$ cat src/rtl/fft_pkg.sv
// Shared types and helpers for the FFT frame sequencer.
// Holds the sequencer state encoding and index-width helper.
package fft_pkg;

  typedef enum logic [1:0] {
    IDLE        = 2'd0,
    WAIT_CREDIT = 2'd1,
    STREAM      = 2'd2
  } seq_state_t;

  // Credit counter width; covers MaxOutstanding up to 15.
  localparam int CREDIT_W = 4;

  function automatic int idx_w(input int n);
    return (n > 1) ? $clog2(n) : 1;
  endfunction

endpackage

$ cat src/rtl/fft_credit_counter.sv
// Frames-in-flight counter for the FFT core.
// take = frame handed to the core, give = frame retired at its source.
module fft_credit_counter
  import fft_pkg::*;
#(
  parameter int MaxOutstanding = 2
) (
  input  logic                clk,
  input  logic                reset,
  input  logic                take,
  input  logic                give,
  output logic [CREDIT_W-1:0] outstanding,
  output logic                avail
);

  localparam logic [CREDIT_W:0] MAX_C = MaxOutstanding[CREDIT_W:0];

  logic give_eff;
  logic take_eff;

  // A retire with nothing in flight is spurious and dropped.
  assign give_eff = give && (outstanding != '0);
  assign take_eff = take &&
                    (({1'b0, outstanding} < MAX_C) || give_eff);
  assign avail    = {1'b0, outstanding} < MAX_C;

  // Net credit change; simultaneous take and give cancel out.
  always_ff @(posedge clk or posedge reset) begin
    if (reset) begin
      outstanding <= '0;
    end else if (take_eff && !give_eff) begin
      outstanding <= outstanding + 1'b1;
    end else if (give_eff && !take_eff) begin
      outstanding <= outstanding - 1'b1;
    end
  end

endmodule

$ cat src/rtl/fft_frame_sequencer.sv
// Frames a sample stream into NSamples-long FFT frames, credit-limited.
// Optional FFT_SEQ_STATS_EN adds stall/starve cycle counters.
module fft_frame_sequencer
  import fft_pkg::*;
#(
  parameter int W              = 16,
  parameter int NSamples       = 1024,
  parameter int MaxOutstanding = 2
) (
  input  logic         clk,
  input  logic         reset,
  input  logic         enable,
  input  logic [W-1:0] in_data,
  input  logic         in_valid,
  output logic         in_ready,
  output logic [W-1:0] fft_sink_data,
  output logic         fft_sink_valid,
  input  logic         fft_sink_ready,
  output logic         fft_sink_sop,
  output logic         fft_sink_eop,
  input  logic         fft_source_eop,
  output logic         busy,
  output logic [15:0]  frame_count
`ifdef FFT_SEQ_STATS_EN
  ,
  output logic [31:0]  stall_cycles,
  output logic [31:0]  starve_cycles
`endif
);

  localparam int IW = idx_w(NSamples);
  localparam logic [IW-1:0] LAST = IW'(NSamples - 1);
  localparam logic [CREDIT_W:0] MAX_C = MaxOutstanding[CREDIT_W:0];

  seq_state_t          state;
  logic [IW-1:0]       idx;
  logic [CREDIT_W-1:0] outstanding;
  logic                avail;
  logic                in_stream;
  logic                xfer;
  logic                eop_xfer;
  logic                retire;
  logic [CREDIT_W:0]   occ_after;
  logic                room_after;

  assign in_stream      = (state == STREAM);
  assign fft_sink_data  = in_data;
  assign fft_sink_valid = in_valid && in_stream;
  assign in_ready       = fft_sink_ready && in_stream;
  assign xfer           = in_valid && in_ready;
  assign fft_sink_sop   = fft_sink_valid && (idx == '0);
  assign fft_sink_eop   = fft_sink_valid && (idx == LAST);
  assign eop_xfer       = xfer && (idx == LAST);
  assign busy           = (state != IDLE);

  // Occupancy after this frame's eop, counting a retire in the same
  // cycle, so a returning credit keeps frames back-to-back.
  assign retire     = fft_source_eop && (outstanding != '0);
  assign occ_after  = {1'b0, outstanding} + 1'b1
                    - {{CREDIT_W{1'b0}}, retire};
  assign room_after = occ_after < MAX_C;

  fft_credit_counter #(
    .MaxOutstanding(MaxOutstanding)
  ) u_credit (
    .clk        (clk),
    .reset      (reset),
    .take       (eop_xfer),
    .give       (fft_source_eop),
    .outstanding(outstanding),
    .avail      (avail)
  );

  // Sequencer: frames only start or stop at frame boundaries.
  always_ff @(posedge clk or posedge reset) begin
    if (reset) begin
      state <= IDLE;
    end else begin
      unique case (1'b1)
        (state == IDLE): begin
          if (enable && avail)
            state <= STREAM;
          else if (enable)
            state <= WAIT_CREDIT;
        end
        (state == WAIT_CREDIT): begin
          if (!enable)
            state <= IDLE;
          else if (avail)
            state <= STREAM;
        end
        (state == STREAM): begin
          if (eop_xfer) begin
            if (enable && room_after)
              state <= STREAM;
            else if (enable)
              state <= WAIT_CREDIT;
            else
              state <= IDLE;
          end
        end
        default: state <= IDLE;
      endcase
    end
  end

  // Sample index within the current frame.
  always_ff @(posedge clk or posedge reset) begin
    if (reset)
      idx <= '0;
    else if (xfer)
      idx <= (idx == LAST) ? '0 : idx + 1'b1;
  end

  // Completed-frame counter, wraps naturally at 16 bits.
  always_ff @(posedge clk or posedge reset) begin
    if (reset)
      frame_count <= '0;
    else if (eop_xfer)
      frame_count <= frame_count + 16'd1;
  end

`ifdef FFT_SEQ_STATS_EN
  // Saturating stall and starve cycle counters.
  always_ff @(posedge clk or posedge reset) begin
    if (reset) begin
      stall_cycles  <= '0;
      starve_cycles <= '0;
    end else begin
      if (state == WAIT_CREDIT && in_valid && stall_cycles != '1)
        stall_cycles <= stall_cycles + 32'd1;
      if (in_stream && !in_valid && starve_cycles != '1)
        starve_cycles <= starve_cycles + 32'd1;
    end
  end
`endif

endmodule

$ cat config.mk
export PLATFORM = asap7
export DESIGN_NAME = fft_frame_sequencer
export DESIGN_NICKNAME = d
export VERILOG_FILES = /design/src/rtl/fft_pkg.sv /design/src/rtl/fft_credit_counter.sv /design/src/rtl/fft_frame_sequencer.sv
export SDC_FILE = /design/constraint.sdc
export NUM_CORES = 1
export LEC_CHECK = 0
export BUFFER_PORTS_ARGS = -buffer_cell BUFx2_ASAP7_75t_R
export CAP_MARGIN = 20
export CORE_MARGIN = 1
export CORE_UTILIZATION = 57
export CORNER = BC
export CTS_CLUSTER_DIAMETER = 20
export DETAILED_ROUTE_END_ITERATION = 12
export GPL_TIMING_DRIVEN = 0
export PLACE_DENSITY = 0.87
export SLEW_MARGIN = 20
export SYNTH_ARGS = -nofsm -noshare
export SYNTH_HDL_FRONTEND = slang
export SYNTH_HIERARCHICAL = 1
export SYNTH_MINIMUM_KEEP_SIZE = 0
export SYNTH_SLANG_ARGS = --single-unit
$ cat constraint.sdc
# times in ps, capacitances in fF
create_clock -name clk -period 690 [get_ports clk]
set_input_delay 138 -clock clk [delete_from_list [all_inputs] [get_ports clk]]
set_output_delay 138 -clock clk [all_outputs]
set_load 0.5 [all_outputs]
==> flow_metrics.env <==
export IMPL_worst_path_most_repeated_cell="BUFx2"
export IMPL_fin_area_um2=32.6
export IMPL_hold_start="frame_count[15]"
export IMPL_critPathTopFamily="simple AND/OR/NAND/NOR gates"
export IMPL_vias=1767
export IMPL_cts_root_buf="BUFx2"
export IMPL_yosysWarnings=33
export IMPL_grt_pass1_wl_um=742
export IMPL_placed_area_um2=31.6
export IMPL_syn_area_um2=25.8
export IMPL_power_density_nw_per_um2=6790
export IMPL_gp_congestion=0.512
export IMPL_drt_wl_total_um=433
export IMPL_finalNetCount=277
export IMPL_max_stage_delay_ps=31
export IMPL_wl_m3_um=207
export IMPL_clk_path_buf_depth=2
export IMPL_cp_slowest_cell="AND5x1"
export IMPL_drc=0
export IMPL_critical_path_buf_inv_count=2
export IMPL_crit_fanout=3
export IMPL_antenna_diode_count=0
export IMPL_r2r_end="frame_count[15]"
export IMPL_hp_class="reg2reg"
export IMPL_h_tree_depth=2
export IMPL_coreArea_um2=43.4
export IMPL_power_mw=0.221
export IMPL_postSynthAreaPerCell_um2=0.146
export IMPL_die_width_um=8.72
export IMPL_vdd_drop_max_v=0.00148
export IMPL_route_m4_wl_um=48
export IMPL_rsz0062_at_grt="false"
export IMPL_critPathKind="in2out"
export IMPL_r2r_cells=7
export IMPL_p_comb_frac=0.273
export IMPL_worstPathArrival_ps=240
export IMPL_dp_slack_ps=312
export IMPL_seqPwrFrac=0.458
export IMPL_worst_pin_slew_ps=171
export IMPL_insertion_delay_ps=38
export IMPL_routedLengthm2_um=149
export IMPL_grt_max_degree=29
export IMPL_die_height_um=8.72
export IMPL_utilization=0.750
export IMPL_critPathLaunchType="input pin"
export IMPL_tns_ps=0
export IMPL_area_growth_pct=26.3
export IMPL_io_pins=59
export IMPL_track_usage=0.0768
export IMPL_dr_pass1_iters=3
export IMPL_cp_cell_sequence="BUFx2 -> AND3x1 -> AND5x1 -> AND4x1 -> BUFx2"
export IMPL_n_fill_cell=219
export IMPL_avgRoutedWirePerCell_um=1.42
export IMPL_final_max_slew_viol_count=0
export IMPL_synth_seq_cells=32
export IMPL_dpl_cell_count=296
export IMPL_clockPowerShare=0.269
export IMPL_skew_ps=3.31
export IMPL_leakage_nw=17.7
export IMPL_syn_instance_count=176
export IMPL_critPathCaptureType="output pin"
export IMPL_dp_hpwl_um=353
export IMPL_cts_tree="built"
export IMPL_initial_utilization=0.594
export IMPL_whs_endpoint="frame_count[15]"
export IMPL_finalHoldViolations=0
export IMPL_grt_pass1_vias=1728
export IMPL_cts_resized=0
export IMPL_clkTransAtPathRegs_ps=23
export IMPL_period_minus_slack_ps=378
export IMPL_reg2reg_from="idx[0]"
export IMPL_cts_num_sinks=32
export IMPL_fin_ws_ps=312
export IMPL_outcome="complete, no violations"
export IMPL_fmax_ghz=2.64
export IMPL_hold_ws_ps=42.8
export IMPL_vias_per_cell=5.81
export IMPL_netSwitchingPower_mw=0.0670
export IMPL_rows=24
export IMPL_timing_final_crit_share=0.548
export IMPL_numCtsBuffers=5
export IMPL_ant_nets=0
export IMPL_required_ps=552
export IMPL_reg2reg_slack_ps=431
export IMPL_fp_dieArea_um2=76.1
export IMPL_postCtsSetupBuffers=0
export IMPL_drt_iter0_markers=17
export IMPL_p_int_mw=0.154
export IMPL_stdcell_count=304
export IMPL_setup_violations_final=0
export IMPL_synth_distinct_cells=30
export IMPL_relSlewSlack=0.465
export IMPL_grt_overflow_total=0
export IMPL_ys_seq_area_frac=0.471
export IMPL_port_buffers=42
export IMPL_switching_share=0.303
export IMPL_cts_hold_buf=0
export IMPL_drive_gt1_frac=0.418
export IMPL_drv_cap=0
export IMPL_min_delay_path_depth=2
==> registers in the layout, indices dropped and copies added (netlist names) <==
signal and cells:
state 2, frame_count 16, u_credit/outstanding 4, idx 10
==> cells by family after synthesis <==
group                  count (synthesis)  share of synthesized area
AND/OR/NAND/NOR                       55                      0.202
other                                  2                    0.00339
XOR/XNOR                              19                      0.120
buffers and inverters                 51                      0.120
flip-flops                            32                      0.471
AO/OA/AOI/OAI                         17                     0.0831
==> area by class of cell <==
type	count	area (um^2)	area share
plain buffers	20	1.75	0.0537
clock buffers	8	1.01	0.0309
inverters	31	1.36	0.0416
multi-input cells	91	10.5	0.321
flip-flops and latches	32	12.1	0.373
well taps	48	1.40	0.0430
tie cells	32	1.40	0.0430
repair buffers	42	3.06	0.0940
==> Yosys cell counts (all sizes together) <==
cell        n  area share
OA21        1      0.0040
OAI21       8       0.036
OR3        13       0.046
BUF        20       0.068
AO31        1      0.0090
AO221       1      0.0057
XOR2        7       0.044
AOI21       2      0.0090
INV        31       0.053
NOR2        2      0.0068
AND2       10       0.034
XNOR2      12       0.077
AO32        1      0.0045
TIEHI       2      0.0034
AO21        1      0.0034
OR5         3       0.014
NAND2       6       0.020
AND4        4       0.016
AND5        1      0.0045
AOI211      1      0.0068
OR4         8       0.032
AND3        4       0.014
OA211       1      0.0045
DFFASRHQN  32        0.47
OR2         4       0.015
==> power groups by stage <==
stage / Combinational, mW / Clock [mW] / Sequential [mW]
finish: 0.0604 / 0.0595 / 0.101
global route: 0.0634 / 0.0623 / 0.103
CTS: 0.0607 / 0.0601 / 0.101
detailed placement: 0.0605 / 0 / 0.103
global placement: 0.0595 / 0 / 0.103
floorplan: 0.0479 / 0 / 0.100
==> worst min-delay path, cell delays in order, from the launching register on <==
cell and delay, ps:
DFFASRHQNx1 40, INVx1 9, XNOR2x1 7
==> cell usage in the layout, fill, tap and decap left out <==
cell type,synthesis,routed
AND2x2,10,10
XNOR2x2,8,8
TIEHIx1,2,32
XNOR2x1,4,4
BUFx6f,4,4
OR3x2,4,4
OA21x2,1,1
AND5x1,1,1
BUFx12,0,2
BUFx2,16,63
AO221x1,1,1
AND4x1,4,4
NAND2x1,6,6
AND3x1,4,4
OR2x2,3,3
AO32x1,1,1
AO21x1,1,1
XOR2x2,7,7
DFFASRHQNx1,32,32
BUFx8,0,1
NOR2x1,2,2
OR3x1,9,9
OR4x1,7,7
INVx1,31,31
AOI211x1,1,1
OAI21x1,8,8
AO31x2,1,1
OR4x2,1,1
AOI21x1,2,2
OR2x4,1,1
OA211x2,1,1
OR5x1,3,3
==> how the worst max path moves through the flow <==
stage               cells past startpoint  startpoint           end
global placement                        5    in_valid  fft_sink_sop
floorplan                               3    in_valid  fft_sink_sop
detailed placement                      5    in_valid  fft_sink_sop
global route                            5    in_valid  fft_sink_sop
CTS                                     5    in_valid  fft_sink_sop
finish                                  5    in_valid  fft_sink_sop
==> routing by layer <==
| metal | vias up | share of wire | global-route usage |
|---|---|---|---|
| M1 | 672 | - | - |
| M2 | 936 | 0.34 | 0.154 |
| M3 | 125 | 0.48 | 0.146 |
| M4 | 34 | 0.11 | 0.0354 |
| M5 | 0 | 0.065 | 0.0443 |
| M6 | 0 | 0 | 0 |
| M7 | - | 0 | 0 |
Note: power is estimated with default switching activity, not from simulation.
